File: src/rtl/tx_port_if.sv
// Link-side bundle for tx_port: local FIFO pop side, downstream flit link and credit return.
interface tx_port_if #(
  parameter int DATAW = 31,
  parameter int CNTW  = 3
);
  logic [DATAW:0]  fifo_data;
  logic            fifo_empty;
  logic            fifo_rd_en;
  logic [DATAW:0]  odata;
  logic            ovalid;
  logic            icredit;
  logic [CNTW-1:0] credits;
  logic            in_pkt;

  // master: the transmit port itself; slave: FIFO/link environment around it
  modport master (
    input  fifo_data, fifo_empty, icredit,
    output fifo_rd_en, odata, ovalid, credits, in_pkt
  );
  modport slave (
    output fifo_data, fifo_empty, icredit,
    input  fifo_rd_en, odata, ovalid, credits, in_pkt
  );
endinterface

File: src/rtl/tx_port.sv
// Credit-based flit transmit port with packet-framing FSM.
// Optional macro TX_CREDIT_CHECK_EN adds sticky error output cerr.
module tx_port #(
  parameter int DATAW = 31,
  parameter int CRED  = 4,
  parameter int CNTW  = 3
) (
  input  logic        clk,
  input  logic        rst,
`ifdef TX_CREDIT_CHECK_EN
  output logic        cerr,
`endif
  tx_port_if.master   bus
);

  typedef enum logic {IDLE, ACTIVE} state_t;

  localparam logic [1:0] T_BODY = 2'b00;
  localparam logic [1:0] T_HEAD = 2'b01;
  localparam logic [1:0] T_TAIL = 2'b10;
  localparam logic [1:0] T_HT   = 2'b11;
  localparam logic [CNTW-1:0] CRED_MAX = CNTW'(CRED);

  state_t          state;
  logic            send;
  logic            cred_inc;
  logic            cred_full;
  logic [1:0]      ftype;
  logic [CNTW-1:0] credits_nxt;

  assign ftype     = bus.fifo_data[DATAW:DATAW-1];
  assign cred_full = (bus.credits == CRED_MAX);
  // Reset blocks popping so nothing leaves the FIFO while the port is being cleared
  assign send      = ~rst & ~bus.fifo_empty & (bus.credits != '0);
  assign bus.fifo_rd_en = send;

  // A credit returned while full and not sending has nowhere to go: drop it
  assign cred_inc    = bus.icredit & ~(cred_full & ~send);
  assign credits_nxt = bus.credits + CNTW'(cred_inc) - CNTW'(send);

  always_ff @(posedge clk) begin
    if (rst) begin
      bus.credits <= CRED_MAX;
      bus.odata   <= '0;
      bus.ovalid  <= 1'b0;
      bus.in_pkt  <= 1'b0;
      state       <= IDLE;
    end else begin
      bus.credits <= credits_nxt;
      bus.ovalid  <= send;
      bus.odata   <= send ? bus.fifo_data : '0;
      if (send) begin
        // Next state follows the flit type alone, even for out-of-order flits
        unique case (ftype)
          T_HEAD: begin state <= ACTIVE; bus.in_pkt <= 1'b1; end
          T_TAIL,
          T_HT:   begin state <= IDLE;   bus.in_pkt <= 1'b0; end
          default: ;
        endcase
      end
    end
  end

`ifdef TX_CREDIT_CHECK_EN
  logic proto_err;

  always_comb begin
    proto_err = 1'b0;
    if (send) begin
      if (state == IDLE)
        proto_err = (ftype == T_BODY) || (ftype == T_TAIL);
      else
        proto_err = (ftype == T_HEAD) || (ftype == T_HT);
    end
  end

  always_ff @(posedge clk) begin
    if (rst)
      cerr <= 1'b0;
    else if (proto_err || (bus.icredit && cred_full && !send))
      cerr <= 1'b1;
  end
`endif

endmodule

File: src/flat_wrapper.sv
// flat-port wrapper written by rule: the top's interface ports become plain ports
module tx_port_flat 
#(
  parameter int DATAW = 31,
  parameter int CRED  = 4,
  parameter int CNTW  = 3
)
  (clk, rst, bus_fifo_data, bus_fifo_empty, bus_icredit, bus_fifo_rd_en, bus_odata, bus_ovalid, bus_credits, bus_in_pkt);
  tx_port_if #(.DATAW(DATAW), .CNTW(CNTW)) bus_i ();
  input  logic clk;
  input  logic rst;
  input wire logic [$bits(bus_i.fifo_data)-1:0] bus_fifo_data;
  input wire logic [$bits(bus_i.fifo_empty)-1:0] bus_fifo_empty;
  input wire logic [$bits(bus_i.icredit)-1:0] bus_icredit;
  output wire logic [$bits(bus_i.fifo_rd_en)-1:0] bus_fifo_rd_en;
  output wire logic [$bits(bus_i.odata)-1:0] bus_odata;
  output wire logic [$bits(bus_i.ovalid)-1:0] bus_ovalid;
  output wire logic [$bits(bus_i.credits)-1:0] bus_credits;
  output wire logic [$bits(bus_i.in_pkt)-1:0] bus_in_pkt;
  assign bus_i.fifo_data = bus_fifo_data;
  assign bus_i.fifo_empty = bus_fifo_empty;
  assign bus_i.icredit = bus_icredit;
  assign bus_fifo_rd_en = bus_i.fifo_rd_en;
  assign bus_odata = bus_i.odata;
  assign bus_ovalid = bus_i.ovalid;
  assign bus_credits = bus_i.credits;
  assign bus_in_pkt = bus_i.in_pkt;
  tx_port #(.DATAW(DATAW), .CRED(CRED), .CNTW(CNTW)) u_core (.clk(clk), .rst(rst), .bus(bus_i));
endmodule
File: config.mk
export PLATFORM = asap7
export DESIGN_NAME = tx_port_flat
export DESIGN_NICKNAME = d
export VERILOG_FILES = /design/src/rtl/tx_port_if.sv /design/src/rtl/tx_port.sv /design/src/flat_wrapper.sv
export SDC_FILE = /design/constraint.sdc
export NUM_CORES = 1
export LEC_CHECK = 0
export BUFFER_PORTS_ARGS = -buffer_cell BUFx4_ASAP7_75t_R
export CAP_MARGIN = 20
export CORE_MARGIN = 1
export CORE_UTILIZATION = 42
export CORNER = TC
export DETAILED_ROUTE_END_ITERATION = 8
export HOLD_SLACK_MARGIN = 12.0
export PLACE_DENSITY = 0.86
export RECOVER_POWER = 25
export SYNTH_ARGS = -nofsm -noshare
export SYNTH_HDL_FRONTEND = slang
export SYNTH_SLANG_ARGS = --single-unit
File: constraint.sdc
# times in ps, capacitances in fF
create_clock -name clk -period 303 [get_ports clk]
set_input_delay 30.3 -clock clk [delete_from_list [all_inputs] [get_ports clk]]
set_output_delay 30.3 -clock clk [all_outputs]
set_load 5 [all_outputs]
==> flow_metrics.py, run 1 <==
metrics = {
    "cells_and_area": {
        "final_area_um2": 32.0,
        "nets": 298,
        "drive_gt1_share_pct": 65.6,
        "fill_cells": 206,
        "syn_to_final_growth_pct": 67.7,
        "diodes": 0,
    },
    "pwr": {
        "power_switching_mw": 0.123,
        "seqPwrFrac_pct": 41.0,
        "internal_power_mw": 0.299,
        "combPwrFrac_pct": 34.1,
        "pwr-share-clk_pct": 24.9,
        "p_leak_nw": 32.4,
        "peakVddDrop_uv": 4080,
        "switching_share_pct": 29.1,
        "finalPower_mw": 0.422,
        "power.density_nw_per_um2": 13200,
    },
    "die": {
        "dieArea_um2": 76.4,
        "dieWidth_um": 8.74,
        "io_pins": 74,
        "start_util_pct": 44.0,
        "core_area_um2": 43.4,
        "die_h_um": 8.74,
        "rows": 24,
    },
    "setup_path": {
        "r2r_cells": 7,
        "crit_start": "u_core.bus.credits[2]",
        "crit_path_top_delay_cell": "DFFHQNx1",
        "cp.arrival_ps": 246,
        "critPathCaptureType": "primary output",
        "cp_max_fo": 13,
        "required_ps": 273,
        "crit_chain": "AND3x1 -> NOR2x2 -> BUFx4",
        "crit_type": "flip-flop to primary output",
        "critPathLaunchType": "flip-flop",
        "critical_path.max_stage_delay_ps": 66,
        "r2r-start": "u_core.bus.credits[2]",
    },
    "route": {
        "initialDrtViolationCount": 13,
        "first_pass_iters": 2,
        "drc": 0,
        "postRouteAntennaNets": 0,
        "vias_per_cell": 4.67,
        "routedWlPerCell_um": 1.30,
        "num_vias": 1448,
        "drt_wl_total_um": 402,
    },
    "grt": {
        "grtUsagem3_pct": 13.6,
        "grt_pass1_wl_um": 618,
        "grt_max_degree": 16,
        "use_m4_pct": 3.54,
        "grt-ovfl-total": 0,
        "grt_usage_pct": 6.55,
        "grt_busiest_layer": "M3",
        "grtUsagem2_pct": 12.0,
        "grt_pass1_vias": 1449,
    },
    "clock_tree": {
        "ctsResizeCount": 0,
        "clockRootBuffer": "BUFx2",
        "clock_path_buffers": 2,
        "htreeDepth": 2,
        "clkTransAtPathRegs_ps": 34,
        "cts_tree": "built",
        "clk_latency_ps": 52,
        "cts_sinks": 37,
        "numCtsBuffers": 5,
    },
    "place": {
        "gp_congestion": 0.488,
        "place_area_um2": 27.6,
        "place_ws_ps": 29.4,
        "io_buffers": 73,
        "dp_hpwl_um": 289,
    },
    "synth": {
        "synthFlopType": "DFFHQNx1",
        "syn_avg_cell_area_um2": 0.143,
        "async_flop_share_pct": 0,
        "yosys_register_bits": 37,
        "syn_inst": 133,
        "ys_seq_area_share_pct": 56.5,
        "ys_types": 20,
        "synth_warnings": 1,
        "syn-num-nets": 170,
        "syn_area_um2": 19.1,
    },
    "timing": {
        "maxSlewHeadroom_pct": 83.5,
        "fin_tns_setup_ps": 0,
        "skew_ps": 4.65,
        "setup_viol": 0,
        "timing.fmax_mhz": 3630,
        "final.min_clock_period_ps": 276,
        "worst_pin_slew_ps": 52.7,
        "slew_violations": 0,
        "rsz0062_at_grt": "false",
        "fin_ws_ps": 27.2,
        "hold_viol": 0,
        "finalCritPeriodShare_pct": 91.0,
    },
    "run_status": {
        "status": "complete, no violations",
    },
    "min_path": {
        "min_from": "bus_fifo_data[22]",
        "holdPathStages": 3,
        "hold_class": "primary input to flip-flop",
    },
    "job": {
        "drv_cap": 0,
    },
}
## final cells by class
class                      count  area [um2]  share of cell area [%]
clock inverter                 1      0.0729                   0.228
multi-input combinational     51        5.79                    18.1
tap                           48        1.40                    4.37
clock buffer                   7       0.919                    2.87
timing repair buffer         124        11.2                    35.0
sequential                    37        10.8                    33.7
inverter                      42        1.84                    5.74
## critical path: cells and delay by family, from the launching register on
kind | cells | cell delay (ps)
flip-flops | 1 | 66
buffers and inverters | 1 | 44
AND/OR/NAND/NOR | 2 | 80
## registers in the layout, summed over array words and instances (netlist names)
signal,flops
u_core.bus.odata,32
u_core.bus.credits,3
u_core.bus.in_pkt,1
u_core.bus.ovalid,1
## per-stage QoR
step	hold slack, ps	instances	utilization [%]
after floorplan	27.7	133	-
after global placement	53.9	254	63.7
after detailed placement	54.5	254	63.7
after CTS	13.1	296	71.7
after global routing	12.3	310	73.8
final	16.6	310	73.8
## power by group through the flow
stage                     clock [mW]  combinational (mW)  sequential (mW)
after floorplan                    0              0.0899            0.183
after global placement             0               0.134            0.180
after detailed placement           0               0.136            0.181
after CTS                      0.107               0.144            0.174
after global routing           0.111               0.149            0.174
final                          0.105               0.144            0.173
## kinds of logic after synthesis
kind of cell,synth area share (%)
AOI/OAI and AO/OA,3.06
xor gates and xnor gates,3.36
adders and majority gates,1.07
buffers and inverters,12.5
DFF,56.5
and+or+nand+nor,23.5
## final timing paths
check,end,slack [ps]
worst min-delay path,u_core.bus.odata[22],17
worst max-delay path,bus_fifo_rd_en,27
worst max register to register,u_core.bus.credits[2],30
worst min register to register,u_core.bus.in_pkt,77
## layout by cell type, fill, tap and decap left out, types with 2 or more instances in the layout
master	instances
XNOR2x2	2
OR3x1	2
NOR2x1	2
INVx1	42
NAND2x1	3
AND2x4	9
BUFx4	73
DFFHQNx1	37
XOR2x2	2
BUFx3	2
AND2x2	22
BUFx2	54
## per-layer routing
| metal | up-vias | routed length (um) |
|---|---|---|
| M7 | - | 0 |
| M6 | 0 | 0 |
| M5 | 0 | 27 |
| M2 | 701 | 135 |
| M1 | 621 | - |
| M4 | 35 | 41 |
| M3 | 91 | 198 |
## repair_timing
item | 4_1_cts | 5_1_grt
hold endpoints to repair | 34 | 14
setup buffers | 0 | 0
hold buffers | 34 | 14
## cells in the mapped netlist (2+ instances only)
master	count	area [um2]
AND2x4	9	1.31
NOR2x1	2	0.175
DFFHQNx1	37	10.8
XNOR2x2	2	0.321
AND2x2	22	1.92
OR3x1	2	0.175
INVx1	42	1.84
BUFx6f	2	0.292
NAND2x1	3	0.262
XOR2x2	2	0.321
(Power assumes the default switching activity.)
==> inputs of run 2 (changes only) <==
- CORE_UTILIZATION: 42 -> 46
- PLACE_DENSITY: 0.86 -> 0.88
- clock period: 303 -> 280 ps (I/O delays scaled with it)
==> run 2 against run 1 <==
Effect of this change:
- combinational power grew 12%
- power grew 5.4%
- first-iteration DRC count decreased by 7.7%
- non-clock buffer count increased by 3
- register-to-register slack worse by 21 ps
- wire length up 4.7%
- worst setup slack got worse by 19 ps
- core utilization increased by 7.6 points
- largest cell class unchanged
- highest routed layer unchanged
==> flow_metrics.py, run 2 (synthesis results as in run 1) <==
metrics = {
    "cells_and_area": {
        "largest_register_ffs": 32,
        "syn_to_final_growth_pct": 68.6,
        "mostFrequentLayoutCell": "BUFx4",
        "reg_top3": "u_core.bus.odata: 32 flops, u_core.bus.credits: 3 flops",
        "drive_gt1_share_pct": 66.8,
        "top_register": "u_core.bus.odata",
        "nets": 301,
        "mostFrequentLayoutCells": "BUFx4 (73), BUFx2 (56), INVx1 (42)",
        "diodes": 0,
        "fill_cells": 161,
        "fin_cells": 311,
    },
    "place": {
        "dp.cells": 253,
        "dp_hpwl_um": 281,
        "io_buffers": 73,
        "gp_congestion": 0.492,
    },
    "clock_tree": {
        "clk_latency_ps": 51,
        "clkTransAtPathRegs_ps": 32,
        "clock_path_buffers": 2,
        "cts_sinks": 37,
        "numCtsBuffers": 5,
        "cts_tree": "built",
        "htreeDepth": 2,
        "clockRootBuffer": "BUFx2",
        "cts_setup_buffers": 0,
    },
    "pwr": {
        "peakVddDrop_uv": 5780,
        "p_leak_nw": 32.7,
        "switching_share_pct": 29.5,
        "seqPwrFrac_pct": 42.3,
        "power_switching_mw": 0.131,
        "power.density_nw_per_um2": 13800,
        "combPwrFrac_pct": 36.2,
        "internal_power_mw": 0.314,
        "pwr-share-clk_pct": 21.4,
    },
    "route": {
        "wl_m3_um": 195,
        "num_vias": 1483,
        "initialDrtViolationCount": 12,
        "routedWlPerCell_um": 1.35,
        "vias_per_cell": 4.77,
        "postRouteAntennaNets": 0,
        "drt_wl_total_um": 421,
        "drc": 0,
        "first_pass_iters": 2,
        "wl_m2_um": 148,
        "dr_wl_m4_um": 50,
    },
    "timing": {
        "slew_violations": 0,
        "timing.fmax_mhz": 3680,
        "fin_tns_setup_ps": 0,
        "setup_viol": 0,
        "worst_pin_slew_ps": 65.1,
        "skew_ps": 3.61,
        "hold_viol": 0,
        "finalCritPeriodShare_pct": 97.0,
        "final.min_clock_period_ps": 272,
        "maxSlewHeadroom_pct": 79.7,
        "rsz0062_at_grt": "false",
    },
    "die": {
        "io_pins": 74,
        "dieWidth_um": 8.44,
        "rows": 23,
        "dieArea_um2": 71.3,
        "core_area_um2": 39.6,
        "start_util_pct": 48.2,
        "die_h_um": 8.44,
    },
    "grt": {
        "grt_usage_pct": 6.97,
        "grt_pass1_vias": 1450,
        "grt_pass1_wl_um": 601,
        "grt-ovfl-total": 0,
        "grt_max_degree": 16,
    },
    "min_path": {
        "hold_class": "primary input to flip-flop",
    },
    "setup_path": {
        "cp_max_fo": 4,
        "crit_type": "flip-flop to flip-flop",
        "cp.arrival_ps": 314,
        "critPathLaunchType": "flip-flop",
        "required_ps": 322,
        "critPathCaptureType": "flip-flop",
    },
    "run_status": {
        "status": "complete, no violations",
    },
    "job": {
        "drv_cap": 0,
    },
}
## run 2: power by group through the flow
| stage | Sequential [mW] | Combinational [mW] | Clock [mW] |
|---|---|---|---|
| after floorplan | 0.198 | 0.0972 | 0 |
| after global placement | 0.195 | 0.148 | 0 |
| after detailed placement | 0.195 | 0.150 | 0 |
| after CTS | 0.188 | 0.158 | 0.0968 |
| after global routing | 0.189 | 0.167 | 0.101 |
| final | 0.188 | 0.161 | 0.0954 |
## run 2: final cells by class
cell class                      instances  area, um2  share of cell area (%)
Clock buffer                            8      0.802                    2.49
Sequential cell                        37       10.8                    33.6
Multi-Input combinational cell         51       5.90                    18.4
Inverter                               42       1.84                    5.71
Timing Repair Buffer                  127       11.5                    35.7
Tap cell                               46       1.34                    4.17
## run 2: through the flow
stage / cell area, um2 / setup WS, ps / hold slack, ps / util, % / power (mW)
floorplan: 19.1 / -7.65 / 20.9 / - / 0.295
global placement: 27.7 / 9.84 / 45.7 / 70.1 / 0.344
detailed placement: 27.7 / 5.89 / 45.8 / 70.1 / 0.345
CTS: 31.0 / 7.17 / 13.4 / 78.4 / 0.443
global route: 32.2 / 2.19 / 11.9 / 81.3 / 0.457
finish: 32.2 / 8.32 / 14.7 / 81.3 / 0.445
## run 2: worst paths after layout
check                                            from                     to  slack [ps]  cells after the start
worst max-delay path            u_core.bus.credits[0]  u_core.bus.credits[2]           8                      7
worst min-delay path                bus_fifo_data[30]   u_core.bus.odata[30]          15                      4
worst max register to register  u_core.bus.credits[0]  u_core.bus.credits[2]           8                      7
worst min register to register      u_core.bus.in_pkt      u_core.bus.in_pkt          57                      1
## run 2: critical path, cell delays in order (launching register included)
cell and delay [ps]:
DFFHQNx1 65, AND3x4 39, OR3x2 42, AOI21x1 17, FAx1 21, XNOR2x2 34
XNOR2x2 35, NAND2x1 10
## run 2: metal layers
layer / GRT usage [%] / share of wire, % / vias up
M5: 3.78 / 6.4 / 0
M4: 4.62 / 12 / 33
M6: 0 / 0 / 0
M7: 0 / 0 / -
M3: 13.8 / 46 / 99
M1: - / - / 627
M2: 12.3 / 35 / 724
## run 2: repair_timing
item                      CTS  global route
resized for setup           0             0
hold endpoints to repair   34            16
hold buffers               34            16
==> inputs of run 3 (changes only) <==
- ABC_AREA: unset -> 1
- PLACE_DENSITY: 0.88 -> 0.89
==> run 3 against run 2 <==
Effect of this change:
- global-route usage rose by 1.7 points
- clock power rose by 9%
- critical endpoint is now bus_fifo_rd_en
- critical path type is now flip-flop to primary output
- highest routed layer unchanged
- first-iteration DRC count grew 50%
- largest cell class unchanged
==> flow_metrics.py, run 3 <==
metrics = {
    "pwr": {
        "power.density_nw_per_um2": 14600,
        "peakVddDrop_uv": 5940,
        "p_leak_nw": 31.8,
    },
    "synth": {
        "yosys_register_bits": 37,
        "synth_comb_area_leader": "simple AND/OR/NAND/NOR gates",
        "syn_area_um2": 18.9,
        "synthFlopType": "DFFHQNx1",
        "yosys-top-cells-area": "DFFHQNx1 (57%), AND3x1 (14%), INVx1 (9.7%), OAI21x1 (3.1%), BUFx2 (2.3%)",
        "syn-num-nets": 179,
        "synthSimpleGateAreaFrac_pct": 22.7,
        "synth-compound-area-share_pct": 4.85,
        "ys_types": 19,
        "synthTopCellsByCount": "INVx1 (42), DFFHQNx1 (37), AND3x1 (31)",
        "syn_inst": 142,
        "synth_most_common_cell": "INVx1",
        "yosys.area.top_type": "DFFHQNx1",
        "yosys.area_share.adder_pct": 1.08,
        "synth_xor_area_share_pct": 0.847,
        "syn_avg_cell_area_um2": 0.133,
        "ys_seq_area_share_pct": 57.0,
        "synth_warnings": 1,
        "async_flop_share_pct": 0,
        "synth_top_cell_area_share_pct": 57.0,
    },
    "clock_tree": {
        "cts_sinks": 37,
        "numCtsBuffers": 5,
        "clockRootBuffer": "BUFx2",
        "htreeDepth": 2,
        "cts_tree": "built",
        "clkTransAtPathRegs_ps": 32,
        "clock_path_buffers": 2,
        "clk_latency_ps": 51,
    },
    "setup_path": {
        "crit_chain": "NAND2x1 -> OAI21x1 -> BUFx3 -> INVx1 -> BUFx4",
        "cp.arrival_ps": 242,
        "crit_type": "flip-flop to primary output",
        "crit_family": "flip-flops",
        "critPathCaptureType": "primary output",
        "crit_path_top_delay_cell": "DFFHQNx2",
        "required_ps": 252,
        "cp_max_fo": 5,
        "critical_path.max_stage_delay_ps": 77,
        "critPathLaunchType": "flip-flop",
        "crit_buf_inv": 3,
    },
    "cells_and_area": {
        "top_register": "u_core.bus.odata",
        "fin_cells": 331,
        "diodes": 0,
        "mostFrequentLayoutCell": "BUFx4",
        "syn_to_final_growth_pct": 74.8,
        "reg_top3": "u_core.bus.odata: 32 flops, u_core.bus.credits: 3 flops",
        "largest_register_ffs": 32,
        "fill_cells": 133,
        "drive_gt1_share_pct": 56.1,
        "mostFrequentLayoutCells": "BUFx4 (73), BUFx2 (70), INVx1 (42)",
        "nets": 321,
    },
    "timing": {
        "setup_viol": 0,
        "worst_pin_slew_ps": 76.5,
        "maxSlewHeadroom_pct": 76.1,
        "rsz0062_at_grt": "false",
        "slew_violations": 0,
        "finalCritPeriodShare_pct": 96.4,
        "hold_viol": 0,
        "fin_tns_setup_ps": 0,
        "timing.fmax_mhz": 3700,
        "final.min_clock_period_ps": 270,
        "fin_ws_ps": 10.0,
        "skew_ps": 3.84,
    },
    "route": {
        "postRouteAntennaNets": 0,
        "first_pass_iters": 2,
        "initialDrtViolationCount": 18,
        "routedWlPerCell_um": 1.76,
        "drc": 0,
        "vias_per_cell": 5.39,
        "drt_wl_total_um": 583,
        "num_vias": 1783,
    },
    "job": {
        "drv_cap": 0,
    },
    "die": {
        "dieArea_um2": 70.8,
        "core_area_um2": 39.6,
        "die_h_um": 8.42,
        "io_pins": 74,
        "rows": 23,
        "start_util_pct": 47.9,
        "dieWidth_um": 8.42,
    },
    "run_status": {
        "status": "complete, no violations",
    },
    "place": {
        "gp_congestion": 0.475,
        "dp.cells": 258,
        "dp_hpwl_um": 309,
        "place_ws_ps": 21.4,
        "io_buffers": 73,
    },
    "grt": {
        "grt_pass1_vias": 1760,
        "grt-ovfl-total": 0,
        "grt_max_degree": 22,
        "grt_usage_pct": 8.71,
        "grt_pass1_wl_um": 743,
    },
    "min_path": {
        "hold_class": "primary input to flip-flop",
    },
}
[run 3: changes by cell type after synthesis, sizes merged, moves of 2 or more]
cell,before,now
AND2,31,1
AND3,1,31
BUF,3,8
NAND2,3,1
NOR2,3,8
OAI21,0,5
OR3,3,1
XNOR2,2,0
[run 3: cell families after synthesis]
group / Yosys count
and+or+nand+nor: 44
DFF: 37
buffers and inverters: 51
adders and majority gates: 1
AOI/OAI and AO/OA: 8
xor gates and xnor gates: 1
[run 3: worst register-to-register path, stage by stage (launching register included)]
cell and delay, ps:
DFFHQNx2 77, NAND2x1 29, OAI21x1 17, NOR2x1 22, INVx1 19, FAx1 26, INVx1 17, AND2x2 24
OR3x1 26
[run 3: path summary, 6_finish.rpt]
path / startpoint / slack, ps / to / cells after the start
max: u_core.bus.credits[0] / 10 / bus_fifo_rd_en / 5
min: rst / 16 / u_core.bus.credits[1] / 3
max reg2reg: u_core.bus.credits[0] / 22 / u_core.bus.credits[2] / 8
min reg2reg: u_core.bus.in_pkt / 72 / u_core.bus.in_pkt / 3
[run 3: cell type report]
cell class / instances / area, um2 / share of cell area (%)
clock buffers: 8 / 0.846 / 2.55
well taps: 46 / 1.34 / 4.05
multi-input cells: 54 / 5.58 / 16.9
flip-flops and latches: 37 / 10.8 / 32.6
inverters: 43 / 1.90 / 5.72
repair buffers: 143 / 12.6 / 38.2
[run 3: per-stage QoR]
| step | total power [mW] | hold WS, ps | util (%) | instance area, um2 |
|---|---|---|---|---|
| floorplan | 0.311 | 30.6 | - | 18.9 |
| global placement | 0.362 | 55.5 | 69.5 | 27.5 |
| detailed placement | 0.364 | 55.8 | 69.5 | 27.5 |
| CTS | 0.472 | 12.1 | 82.1 | 32.5 |
| global route | 0.494 | 13.4 | 83.7 | 33.1 |
| finish | 0.483 | 16.2 | 83.7 | 33.1 |
[run 3: per-layer routing]
metal / global-route usage [%] / up-vias / wire length [um]
M1: - / 697 / -
M2: 13.7 / 908 / 174
M3: 20.8 / 127 / 314
M4: 2.76 / 51 / 50
M5: 5.10 / 0 / 43
M6: 0 / 0 / 0
M7: 0 / - / 0
[run 3: where the power goes]
group	total (mW)	switching, mW	internal [mW]
Clock	0.104	0.0522	0.0515
Combinational	0.186	0.100	0.0857
Sequential	0.193	0.0100	0.183
Total	0.483	0.163	0.320
[run 3: repair_timing]
action / 4_1_cts / 5_1_grt
gates resized for setup: 0 / 1
hold buffers: 57 / 7
setup buffers: 0 / 1
endpoints found under the hold margin: 35 / 7
endpoints found under the setup margin: 0 / 1
